<file path="src/rtl/note_envelope.sv">
// Paces the sine stage one sample per codec request and scales each returned
// sample by an attack/sustain/release envelope before handing it to the codec.
module note_envelope #(
    parameter int ENV_WIDTH    = 8,
    parameter int ATTACK_STEP  = 16,
    parameter int RELEASE_STEP = 4
) (
    input  logic                 clk,
    input  logic                 reset,
    input  logic                 note_on,
    input  logic                 note_off,
    input  logic                 new_sample_request,
    input  logic                 sample_ready,
    input  logic [15:0]          sample,
    output logic                 generate_next,
    output logic [15:0]          out_sample,
    output logic                 out_valid,
    output logic [ENV_WIDTH-1:0] env_level,
    output logic [1:0]           state,
    output logic                 overrun
);

    typedef enum logic [1:0] {
        S_IDLE    = 2'd0,
        S_ATTACK  = 2'd1,
        S_SUSTAIN = 2'd2,
        S_RELEASE = 2'd3
    } state_t;

    localparam int PW = 17 + ENV_WIDTH;
    localparam logic [ENV_WIDTH:0] FULL = {1'b0, {ENV_WIDTH{1'b1}}};
    localparam logic [ENV_WIDTH:0] ATK  = (ENV_WIDTH+1)'(ATTACK_STEP);
    localparam logic [ENV_WIDTH:0] REL  = (ENV_WIDTH+1)'(RELEASE_STEP);

    state_t                 state_q, state_d;
    logic [ENV_WIDTH-1:0]   env_q, env_d;
    logic                   pending_q;
    logic                   generate_next_q;
    logic [15:0]            out_sample_q;
    logic                   out_valid_q;
    logic                   overrun_q;

    logic                   capture;
    logic [ENV_WIDTH:0]     atk_sum;
    logic signed [PW-1:0]   smp_ext, env_ext, prod;
    logic [15:0]            scaled;

    assign capture = sample_ready && pending_q;

    // env is zero-extended so the multiply stays signed without flipping its sign
    assign smp_ext = PW'($signed(sample));
    assign env_ext = PW'({1'b0, env_q});
    assign prod    = smp_ext * env_ext;
    assign scaled  = 16'(prod >>> ENV_WIDTH);

    assign atk_sum = {1'b0, env_q} + ATK;

    always_comb begin
        env_d   = env_q;
        state_d = state_q;
        if (capture) begin
            case (state_q)
                S_ATTACK: begin
                    if (atk_sum >= FULL) begin
                        env_d   = FULL[ENV_WIDTH-1:0];
                        state_d = S_SUSTAIN;
                    end else begin
                        env_d = atk_sum[ENV_WIDTH-1:0];
                    end
                end
                S_RELEASE: begin
                    if ({1'b0, env_q} <= REL) begin
                        env_d   = '0;
                        state_d = S_IDLE;
                    end else begin
                        env_d = env_q - REL[ENV_WIDTH-1:0];
                    end
                end
                default: ;
            endcase
        end
        // Note control overrides any envelope-driven state change; env keeps its update.
        if (note_off && (state_q == S_ATTACK || state_q == S_SUSTAIN))
            state_d = S_RELEASE;
        else if (note_on && !note_off && (state_q == S_IDLE || state_q == S_RELEASE))
            state_d = S_ATTACK;
    end

    always_ff @(posedge clk or negedge reset) begin
        if (!reset) begin
            state_q         <= S_IDLE;
            env_q           <= '0;
            pending_q       <= 1'b0;
            generate_next_q <= 1'b0;
            out_sample_q    <= '0;
            out_valid_q     <= 1'b0;
            overrun_q       <= 1'b0;
        end else begin
            generate_next_q <= 1'b0;
            out_valid_q     <= 1'b0;
            state_q         <= state_d;
            env_q           <= env_d;
            if (new_sample_request) begin
                if (!pending_q) begin
                    generate_next_q <= 1'b1;
                    pending_q       <= 1'b1;
                end else begin
                    overrun_q <= 1'b1;
                end
            end
            if (capture) begin
                out_sample_q <= scaled;
                out_valid_q  <= 1'b1;
                pending_q    <= 1'b0;
            end
        end
    end

    assign generate_next = generate_next_q;
    assign out_sample    = out_sample_q;
    assign out_valid     = out_valid_q;
    assign env_level     = env_q;
    assign state         = state_q;
    assign overrun       = overrun_q;

endmodule

</file>
<file path="config.mk">
export PLATFORM = asap7
export DESIGN_NAME = note_envelope
export DESIGN_NICKNAME = d
export VERILOG_FILES = /design/src/rtl/note_envelope.sv
export SDC_FILE = /design/constraint.sdc
export NUM_CORES = 1
export LEC_CHECK = 0
export BUFFER_PORTS_ARGS = -buffer_cell BUFx3_ASAP7_75t_R
export CAP_MARGIN = 25
export CORE_ASPECT_RATIO = 1.25
export CORE_MARGIN = 2.5
export CORE_UTILIZATION = 53
export CORNER = TC
export DETAILED_ROUTE_END_ITERATION = 10
export PLACE_DENSITY = 0.76
export RECOVER_POWER = 50
export SLEW_MARGIN = 0
export SYNTH_ARGS = -nofsm -noshare
export SYNTH_HDL_FRONTEND = slang
export SYNTH_SLANG_ARGS = --single-unit
export TNS_END_PERCENT = 100
</file>
<file path="constraint.sdc">
# times in ps, capacitances in fF
create_clock -name clk -period 679 [get_ports clk]
set_clock_uncertainty 20 [all_clocks]
set_input_delay 33.95 -clock clk [delete_from_list [all_inputs] [get_ports clk]]
set_output_delay 33.95 -clock clk [all_outputs]
set_load 10 [all_outputs]
</file>
<file path="asap7_excerpts/config.mk">
# Excerpt of asap7/config.mk
# A value set with ?= is a default, which the design's own settings replace.
export DONT_USE_CELLS          = *x1p*_ASAP7* *xp*_ASAP7*
export DONT_USE_CELLS          += SDF* ICG*
export IO_PLACER_H             ?= M4
export IO_PLACER_V             ?= M5
export MIN_ROUTING_LAYER       ?= M2
export MIN_CLK_ROUTING_LAYER   ?= M4
export MAX_ROUTING_LAYER       ?= M7
</file>
<file path="asap7_excerpts/tech.lef">
# Excerpt of asap7/lef/asap7_tech_1x_201209.lef
LAYER M1
  TYPE ROUTING ;
  DIRECTION VERTICAL ;
  PITCH 0.036 ;
  WIDTH 0.018 ;
END M1
LAYER M2
  TYPE ROUTING ;
  DIRECTION HORIZONTAL ;
  WIDTH 0.018 ;
  PITCH 0.045 0.036 ;
END M2
LAYER M3
  TYPE ROUTING ;
  DIRECTION VERTICAL ;
  PITCH 0.036 ;
  WIDTH 0.018 ;
END M3
LAYER M4
  TYPE ROUTING ;
  DIRECTION HORIZONTAL ;
  PITCH 0.048 ;
  WIDTH 0.024 ;
END M4
LAYER M5
  TYPE ROUTING ;
  DIRECTION VERTICAL ;
  PITCH 0.048 ;
  WIDTH 0.024 ;
END M5
LAYER M6
  TYPE ROUTING ;
  DIRECTION HORIZONTAL ;
  PITCH 0.064 ;
  WIDTH 0.032 ;
END M6
LAYER M7
  TYPE ROUTING ;
  DIRECTION VERTICAL ;
  PITCH 0.064 ;
  WIDTH 0.032 ;
  TYPE ROUTING ;
  DIRECTION VERTICAL ;
END M7
# Excerpt of asap7/lef/asap7sc7p5t_28_R_1x_220121a.lef
SITE asap7sc7p5t
  CLASS CORE ;
  SIZE 0.054 BY 0.270 ;
END asap7sc7p5t
</file>
<file path="asap7_excerpts/setRC.tcl">
# Excerpt of asap7/setRC.tcl
# Resistance in kohm and capacitance in fF, per um of wire. Final timing uses extracted values instead.
set_layer_rc -layer M2 -resistance 4.62311E-02 -capacitance 1.84542E-01
set_layer_rc -layer M3 -resistance 3.63251E-02 -capacitance 1.53955E-01
set_layer_rc -layer M4 -resistance 2.03083E-02 -capacitance 1.89434E-01
set_layer_rc -layer M5 -resistance 1.93005E-02 -capacitance 1.71593E-01
set_layer_rc -layer M6 -resistance 1.18619E-02 -capacitance 1.76146E-01
set_layer_rc -layer M7 -resistance 1.25311E-02 -capacitance 1.47030E-01
set_wire_rc -signal -resistance 3.23151E-02 -capacitance 1.73323E-01
set_wire_rc -clock -resistance 5.13971E-02 -capacitance 1.44549E-01
</file>
<file path="asap7_excerpts/cells.lib">
/* Excerpt of the cell library that the flow read, with its values unchanged. Cells: for some kinds
   of gate, the type with the most total area after synthesis. Some cells of the worst setup path
   after layout are included. Some of that path's arcs have their delay table, with only the index
   points near the path's slews and loads. Where several tables fit an arc's edges, the slowest sets
   its delay; tables that set no delay on this path are left out. All files have the units and
   conditions of the first. Other cells, attributes and tables are omitted. */
/* asap7/lib/NLDM/asap7sc7p5t_AO_RVT_TT_nldm_211120.lib.gz */
library (asap7sc7p5t_AO_RVT_TT_nldm_211120) {
  delay_model : table_lookup;
  capacitive_load_unit (1,ff);
  leakage_power_unit : "1pW";
  time_unit : "1ps";
  voltage_unit : "1V";
  nom_temperature : 25;
  nom_voltage : 0.7;
  operating_conditions (PVT_0P7V_25C) {
    process : 1;
    temperature : 25;
    voltage : 0.7;
  }
  lu_table_template (delay_template_7x7_x1) {
    variable_1 : input_net_transition;
    variable_2 : total_output_net_capacitance;
  }
  cell (AOI21x1_ASAP7_75t_R) {
    area : 0.11664;
    pin (Y) {
      direction : output;
      function : "(!A1 * !B) + (!A2 * !B)";
      timing () {
        related_pin : "A2";
        timing_sense : negative_unate;
        timing_type : combinational;
        cell_rise (delay_template_7x7_x1) {
          index_1 ("10, 20, 40");
          index_2 ("2.88, 5.76");
          values ( \
            "20.0967, 31.2791", \
            "22.8172, 33.9947", \
            "27.8388, 39.3208" \
          );
        }
      }
    }
    pin (A1) {
      direction : input;
      capacitance : 1.11252;
    }
    pin (A2) {
      direction : input;
      capacitance : 0.963289;
    }
    pin (B) {
      direction : input;
      capacitance : 1.13437;
    }
  }
}
/* asap7/lib/NLDM/asap7sc7p5t_INVBUF_RVT_TT_nldm_220122.lib.gz */
library (asap7sc7p5t_INVBUF_RVT_TT_nldm_211120) {
  lu_table_template (delay_template_7x7_x1) {
    variable_1 : input_net_transition;
    variable_2 : total_output_net_capacitance;
  }
  cell (INVx1_ASAP7_75t_R) {
    area : 0.04374;
    pin (Y) {
      direction : output;
      function : "!A";
      timing () {
        related_pin : "A";
        timing_sense : negative_unate;
        timing_type : combinational;
        cell_rise (delay_template_7x7_x1) {
          index_1 ("10, 20, 40");
          index_2 ("1.44, 2.88");
          values ( \
            "11.6159, 17.3129", \
            "15.2686, 21.1646", \
            "20.6986, 28.2361" \
          );
        }
      }
    }
    pin (A) {
      direction : input;
      capacitance : 0.619928;
    }
  }
}
/* asap7/lib/NLDM/asap7sc7p5t_OA_RVT_TT_nldm_211120.lib.gz */
library (asap7sc7p5t_OA_RVT_TT_nldm_211120) {
  lu_table_template (delay_template_7x7_x1) {
    variable_1 : input_net_transition;
    variable_2 : total_output_net_capacitance;
  }
  cell (OAI21x1_ASAP7_75t_R) {
    area : 0.11664;
    pin (Y) {
      direction : output;
      function : "(!A1 * !A2) + (!B)";
      timing () {
        related_pin : "A1";
        timing_sense : negative_unate;
        timing_type : combinational;
        cell_fall (delay_template_7x7_x1) {
          index_1 ("5, 10");
          index_2 ("0.72, 1.44, 2.88");
          values ( \
            "7.64595, 9.78613, 13.9435", \
            "8.78214, 10.9496, 15.1471" \
          );
        }
      }
    }
    pin (A1) {
      direction : input;
      capacitance : 1.1124;
    }
    pin (A2) {
      direction : input;
      capacitance : 0.952497;
    }
    pin (B) {
      direction : input;
      capacitance : 1.25069;
    }
  }
}
/* asap7/lib/NLDM/asap7sc7p5t_SEQ_RVT_TT_nldm_220123.lib */
library (asap7sc7p5t_SEQ_RVT_TT_nldm_220123) {
  cell (DFFASRHQNx1_ASAP7_75t_R) {
    area : 0.37908;
    leakage_power () {
      value : 288.555;
    }
    pin (QN) {
      direction : output;
      function : "IQN";
    }
    pin (CLK) {
      direction : input;
      capacitance : 0.462899;
    }
    pin (D) {
      direction : input;
      capacitance : 0.561679;
    }
    pin (RESETN) {
      direction : input;
      capacitance : 0.73979;
    }
    pin (SETN) {
      direction : input;
      capacitance : 1.07945;
    }
    ff (IQN,IQNN) {
      clear : "!SETN";
      clocked_on : "CLK";
      next_state : "!D";
      preset : "!RESETN";
    }
  }
}
/* asap7/lib/NLDM/asap7sc7p5t_SIMPLE_RVT_TT_nldm_211120.lib.gz */
library (asap7sc7p5t_SIMPLE_RVT_TT_nldm_211120) {
  lu_table_template (delay_template_7x7_x1) {
    variable_1 : input_net_transition;
    variable_2 : total_output_net_capacitance;
  }
  cell (AND2x2_ASAP7_75t_R) {
    area : 0.08748;
    leakage_power () {
      value : 149.786;
    }
    pin (Y) {
      direction : output;
      function : "(A * B)";
      timing () {
        related_pin : "A";
        timing_sense : positive_unate;
        timing_type : combinational;
        cell_rise (delay_template_7x7_x1) {
          index_1 ("20, 40");
          index_2 ("1.44, 2.88");
          values ( \
            "23.1758, 26.7769", \
            "27.0086, 30.6699" \
          );
        }
      }
    }
    pin (A) {
      direction : input;
      capacitance : 0.483326;
    }
    pin (B) {
      direction : input;
      capacitance : 0.526322;
    }
  }
  cell (FAx1_ASAP7_75t_R) {
    area : 0.20412;
    leakage_power () {
      value : 212.189;
    }
    pin (CON) {
      direction : output;
      function : "(!A * !B) + (!A * !CI) + (!B * !CI)";
      timing () {
        related_pin : "A";
        timing_sense : negative_unate;
        timing_type : combinational;
        when : "(B * !CI)";
        cell_rise (delay_template_7x7_x1) {
          index_1 ("20, 40, 80");
          index_2 ("0.72, 1.44, 2.88");
          values ( \
            "23.9436, 29.6903, 41.0582", \
            "29.1153, 35.0914, 46.5197", \
            "36.5732, 43.8283, 56.6794" \
          );
        }
      }
    }
    pin (SN) {
      direction : output;
      function : "(A * B * !CI) + (A * !B * CI) + (!A * B * CI) + (!A * !B * !CI)";
    }
    pin (A) {
      direction : input;
      capacitance : 1.82696;
    }
    pin (B) {
      direction : input;
      capacitance : 1.99671;
    }
    pin (CI) {
      direction : input;
      capacitance : 1.49446;
    }
  }
  cell (OR3x1_ASAP7_75t_R) {
    area : 0.08748;
    pin (Y) {
      direction : output;
      function : "(A) + (B) + (C)";
      timing () {
        related_pin : "C";
        timing_sense : positive_unate;
        timing_type : combinational;
        cell_fall (delay_template_7x7_x1) {
          index_1 ("10, 20");
          index_2 ("0.72, 1.44, 2.88");
          values ( \
            "29.074, 32.6708, 38.621", \
            "31.1625, 34.7543, 40.6799" \
          );
        }
      }
    }
    pin (A) {
      direction : input;
      capacitance : 0.591509;
    }
    pin (B) {
      direction : input;
      capacitance : 0.553062;
    }
    pin (C) {
      direction : input;
      capacitance : 0.553348;
    }
  }
  cell (XOR2x2_ASAP7_75t_R) {
    area : 0.16038;
    pin (Y) {
      direction : output;
      function : "(A * !B) + (!A * B)";
      timing () {
        related_pin : "B";
        timing_sense : negative_unate;
        timing_type : combinational;
        when : "A";
        cell_rise (delay_template_7x7_x1) {
          index_1 ("10, 20, 40");
          index_2 ("1.44, 2.88, 5.76");
          values ( \
            "34.2749, 38.0655, 44.5554", \
            "37.7394, 41.5295, 48.0387", \
            "43.6157, 47.4716, 53.9766" \
          );
        }
      }
    }
    pin (A) {
      direction : input;
      capacitance : 0.920837;
    }
    pin (B) {
      direction : input;
      capacitance : 0.972031;
    }
  }
}
</file>
* Use of the excerpt's cells after synthesis
** Instances and area
- FAx1 :: number 80, area of all instances 16.330 µm²
- DFFASRHQNx1 :: number 29, area of all instances 10.993 µm²
- AND2x2 :: number 96, area of all instances 8.398 µm²
- INVx1 :: number 162, area of all instances 7.086 µm²
- XOR2x2 :: number 23, area of all instances 3.689 µm²
- OAI21x1 :: number 15, area of all instances 1.750 µm²
- OR3x1 :: number 14, area of all instances 1.225 µm²
- AOI21x1 :: number 4, area of all instances 0.467 µm²
- types not in the excerpt (32) :: number 334, area of all instances 36.392 µm²
- all cells :: number 757, area of all instances 86.328 µm²

* Worst setup path after layout, arc by arc
Loads are pin plus wire capacitance. Wire resistance can move a delay away from a plain table lookup.
** Launch
- Path kind :: register -> register
- Clock arrival at the launching flip-flop :: 54.6 ps
** Arcs
- DFFASRHQNx1 :: pins CLK to QN, edge in and out rise to fall, input wire delay 0.0 ps, input slew 20.7 ps, load 2.54 fF, cell delay 70.3 ps
- INVx3 :: pins A to Y, edge in and out fall to rise, input wire delay 0.2 ps, input slew 36.2 ps, load 6.50 fF, cell delay 22.6 ps
- AND2x2 :: pins A to Y, edge in and out rise to rise, input wire delay 1.1 ps, input slew 28.8 ps, load 1.53 fF, cell delay 25.1 ps
- FAx1 :: pins CI to SN, edge in and out rise to fall, input wire delay 0.1 ps, input slew 12.8 ps, load 0.82 fF, cell delay 40.7 ps
- INVx1 :: pins A to Y, edge in and out fall to rise, input wire delay 0.1 ps, input slew 29.4 ps, load 1.91 fF, cell delay 19.9 ps
- FAx1 :: pins A to SN, edge in and out rise to fall, input wire delay 0.1 ps, input slew 24.3 ps, load 0.92 fF, cell delay 47.0 ps
- INVx1 :: pins A to Y, edge in and out fall to rise, input wire delay 0.1 ps, input slew 32.4 ps, load 2.09 fF, cell delay 21.7 ps
- FAx1 :: pins B to CON, edge in and out rise to fall, input wire delay 0.1 ps, input slew 26.5 ps, load 0.94 fF, cell delay 23.7 ps
- FAx1 :: pins CON to SN, edge in and out fall to rise, input wire delay 0.0 ps, input slew 27.1 ps, load 0.81 fF, cell delay 18.9 ps
- INVx1 :: pins A to Y, edge in and out rise to fall, input wire delay 0.1 ps, input slew 38.1 ps, load 1.97 fF, cell delay 19.7 ps
- FAx1 :: pins A to CON, edge in and out fall to rise, input wire delay 0.2 ps, input slew 22.8 ps, load 2.32 fF, cell delay 37.3 ps
- FAx1 :: pins CON to SN, edge in and out rise to fall, input wire delay 0.0 ps, input slew 59.4 ps, load 0.73 fF, cell delay 21.1 ps
- BUFx3 :: pins A to Y, edge in and out fall to fall, input wire delay 0.1 ps, input slew 27.1 ps, load 2.72 fF, cell delay 26.2 ps
- XOR2x2 :: pins B to Y, edge in and out fall to rise, input wire delay 0.1 ps, input slew 11.3 ps, load 3.57 fF, cell delay 39.8 ps
- NAND2x1 :: pins A to Y, edge in and out rise to fall, input wire delay 0.6 ps, input slew 22.9 ps, load 1.39 fF, cell delay 13.4 ps
- OR3x1 :: pins A to Y, edge in and out fall to fall, input wire delay 0.1 ps, input slew 13.7 ps, load 1.34 fF, cell delay 30.9 ps
- OR3x1 :: pins C to Y, edge in and out fall to fall, input wire delay 0.1 ps, input slew 16.3 ps, load 0.76 fF, cell delay 30.6 ps
- OA21x2 :: pins B to Y, edge in and out fall to fall, input wire delay 0.1 ps, input slew 14.3 ps, load 4.13 fF, cell delay 25.3 ps
- AO31x2 :: pins A2 to Y, edge in and out fall to fall, input wire delay 0.3 ps, input slew 21.1 ps, load 2.09 fF, cell delay 24.6 ps
- AOI21x1 :: pins A2 to Y, edge in and out fall to rise, input wire delay 0.1 ps, input slew 11.7 ps, load 4.27 fF, cell delay 25.6 ps
- BUFx3 :: pins A to Y, edge in and out rise to rise, input wire delay 0.6 ps, input slew 44.5 ps, load 1.27 fF, cell delay 26.1 ps
- OAI21x1 :: pins A1 to Y, edge in and out rise to fall, input wire delay 0.1 ps, input slew 9.5 ps, load 0.48 fF, cell delay 7.9 ps
- OA211x2 :: pins B to Y, edge in and out fall to fall, input wire delay 0.0 ps, input slew 11.7 ps, load 0.59 fF, cell delay 35.0 ps
** End of the path
- Arrival time :: 712.2 ps
- Required time :: 710.4 ps
- Setup slack :: -1.8 ps

==> results.yml <==
routing:
  highest-signal-layer: "M5"
  dr.pass1.iters: 3
  routedLengthm2_um: 541
  via_per_inst: 6.38
  drc_errors: 0
  ant_nets: 0
  via_count: 6161
  m4_length_um: 130
  wl_per_cell_um: 1.77
  routed_wl_mm: 1.71
  wl_m3_um: 995
  dr.first_iter.drc_count: 128
timing:
  finalHoldViolCount: 0
  min_period_ps: 681
  drv_slew: 0
  tightestPinTransition_ps: 142
  fmax_ghz: 1.47
  holdWs_ps: 5.72
  fin_ws_ps: -1.77
  setup_viol: 2
  rsz0062_at_grt: "yes"
  fin_crit_sh_pct: 100
  maxSlewHeadroom_pct: 55.5
yosys:
  async_flop_share_pct: 100
  yosys_warnings: 1
  synth_area_per_cell_sq_um: 0.114
  synth_seq_cells: 29
  synth_most_common_cell: "INVx1"
  yosys.cell_types.count: 40
  syn-cell-area_sq_um: 86.3
  netlist.area_leader.share_pct: 18.9
  synthCells: 757
  synthFlopType: "DFFASRHQNx1"
  synth_top_cell_by_area: "FAx1"
  ys_top_cells_by_count: "INVx1, AND2x2, FAx1"
  synth.area.top_cells: "FAx1, DFFASRHQNx1, AND2x2"
  ys_seq_area_share_pct: 12.7
cts:
  cts_tree: "done"
  cts.clk_slew.worst_paths_ps: 21
  cts_made_buffers: 5
  cts_root_buf: "BUFx4"
  htreeDepth: 2
  clkSinkCount: 29
  clk_latency_ps: 55
  clockBufferDepth: 2
hold_path:
  whs_path_depth: 3
  hold_path.class: "in2reg"
  worstHoldStart: "sample_ready"
  hold_end: "pending_q"
worst_setup_path:
  rr_startpoint: "env_level[5]"
  start_kind: "register"
  r2r_slack_ps: -2
  crit_required_ps: 710
  crit_path_max_fanout: 6
  reg2regPathDepth: 20
  arrival_ps: 712
  r2r-end: "out_sample[11]"
  end_kind: "register"
  worstSetupPathType: "reg2reg"
run_status:
  status: "finished, violations left"
  violations: "setup timing"
floorplanning:
  fp.dieArea_sq_um: 316
  die_h_um: 19.3
  num_rows: 52
  core_area_sq_um: 159
  initial_core_util_pct: 54.2
  fp.dieW_um: 16.4
  ioPinCount: 51
cells_and_area:
  area_delta_synth_final_pct: 13.8
  nFillCells: 912
  nNetsFinal: 962
  n_antenna_cell: 0
  drive_gt1_share_pct: 42.4
place:
  dpl.hpwl_mm: 1.43
  portBuffers: 50
  place.gp.congestion: 0.567
run:
  cap_violations: 0
global_route:
  grt_pass1_vias: 6072
  grt_max_degree: 30
  grt_pass1_wl_mm: 2.83
  overflow: 0
  grtUsageTotal_pct: 6.79
how the worst max path moves through the flow:
stage / start / to / slack, ps / cells past startpoint
after floorplan: env_level[5] / out_sample[9] / -22 / 21
after global placement: env_level[3] / out_sample[15] / 2 / 17
after detailed placement: env_level[2] / out_sample[15] / -14 / 16
after CTS: env_level[5] / out_sample[11] / 0.07 / 19
after global routing: env_level[3] / out_sample[11] / -33 / 18
final: env_level[5] / out_sample[11] / -2 / 20
registers in the layout, summed over array words and instances, names as in the netlist:
register	count
env_level	7
generate_next	1
out_sample	16
out_valid	1
overrun	1
pending_q	1
state	2
cells in the final DEF (no fill, tap or decap), drive strengths merged, types with 2 or more instances in the layout:
cell         n
AND2        98
AND3        36
AND4         9
AO21        40
AO31         3
AO33         2
AOI21        4
AOI211       5
AOI221       3
BUF        114
DFFASRHQN   29
FA          80
INV        165
MAJ         22
NAND2       53
NOR2         7
NOR3         4
OA21        25
OA211        8
OAI21       15
OR2         13
OR3         14
OR4          5
TIEHI       29
XNOR2       47
XOR2        24
metal layers:
layer  global-route usage (%)  vias up
M3                       16.4      260
M1                          -     2332
M4                       1.39       32
M5                       1.49        0
M7                          0        -
M6                          0        0
M2                       13.1     3537
cell families after synthesis:
group / Yosys count / synth area share [%]
AO/OA/AOI/OAI: 111 / 14.7
XOR/XNOR: 71 / 13.3
adder cells (fa/ha/maj): 102 / 22.3
buffers and inverters: 203 / 11.9
flip-flops: 29 / 12.7
other: 1 / 0.0507
AND/OR/NAND/NOR: 240 / 25.1
stage by stage:
stage / instance area [sq um] / worst slack, ps / TNS, ps / std cells / utilization (%)
after global placement: 95.2 / 1.50 / 0 / 933 / 59.8
after detailed placement: 95.2 / -13.6 / -63.3 / 933 / 59.8
final: 98.2 / -1.77 / -3.31 / 965 / 61.7
after CTS: 97.5 / 0.0711 / 0 / 957 / 61.3
after global routing: 98.2 / -32.7 / -236 / 965 / 61.7
after floorplan: 88.6 / -22.2 / -158 / 785 / -
critical path: stages, from the launching register on:
cell and delay (ps):
DFFASRHQNx1 70, INVx3 23, AND2x2 25, FAx1 41, INVx1 20, FAx1 47, INVx1 22, FAx1 43
INVx1 20, FAx1 58, BUFx3 26, XOR2x2 40, NAND2x1 13, OR3x1 31, OR3x1 31, OA21x2 25
AO31x2 25, AOI21x1 26, BUFx3 26, OAI21x1 8, OA211x2 35
cell type report:
type	count	area (sq um)	share of cell area [%]
tie	29	1.27	1.29
clock inverter	1	0.0875	0.0891
timing repair buffer	107	9.43	9.61
sequential	29	11.0	11.2
clock buffer	7	0.919	0.935
inverter	164	7.30	7.44
multi-input combinational	524	65.2	66.4
tap	104	3.03	3.09
timing repair:
action	CTS	global route
setup endpoints to repair	10	10
setup buffers	10	8
hold buffers	6	0
cloned	0	0
hold endpoints to repair	33	0
pin swaps	11	17
resized for setup	0	1
Power is not shown: default switching activity piles up to over one toggle a cycle in this logic, so the estimate is an artifact.
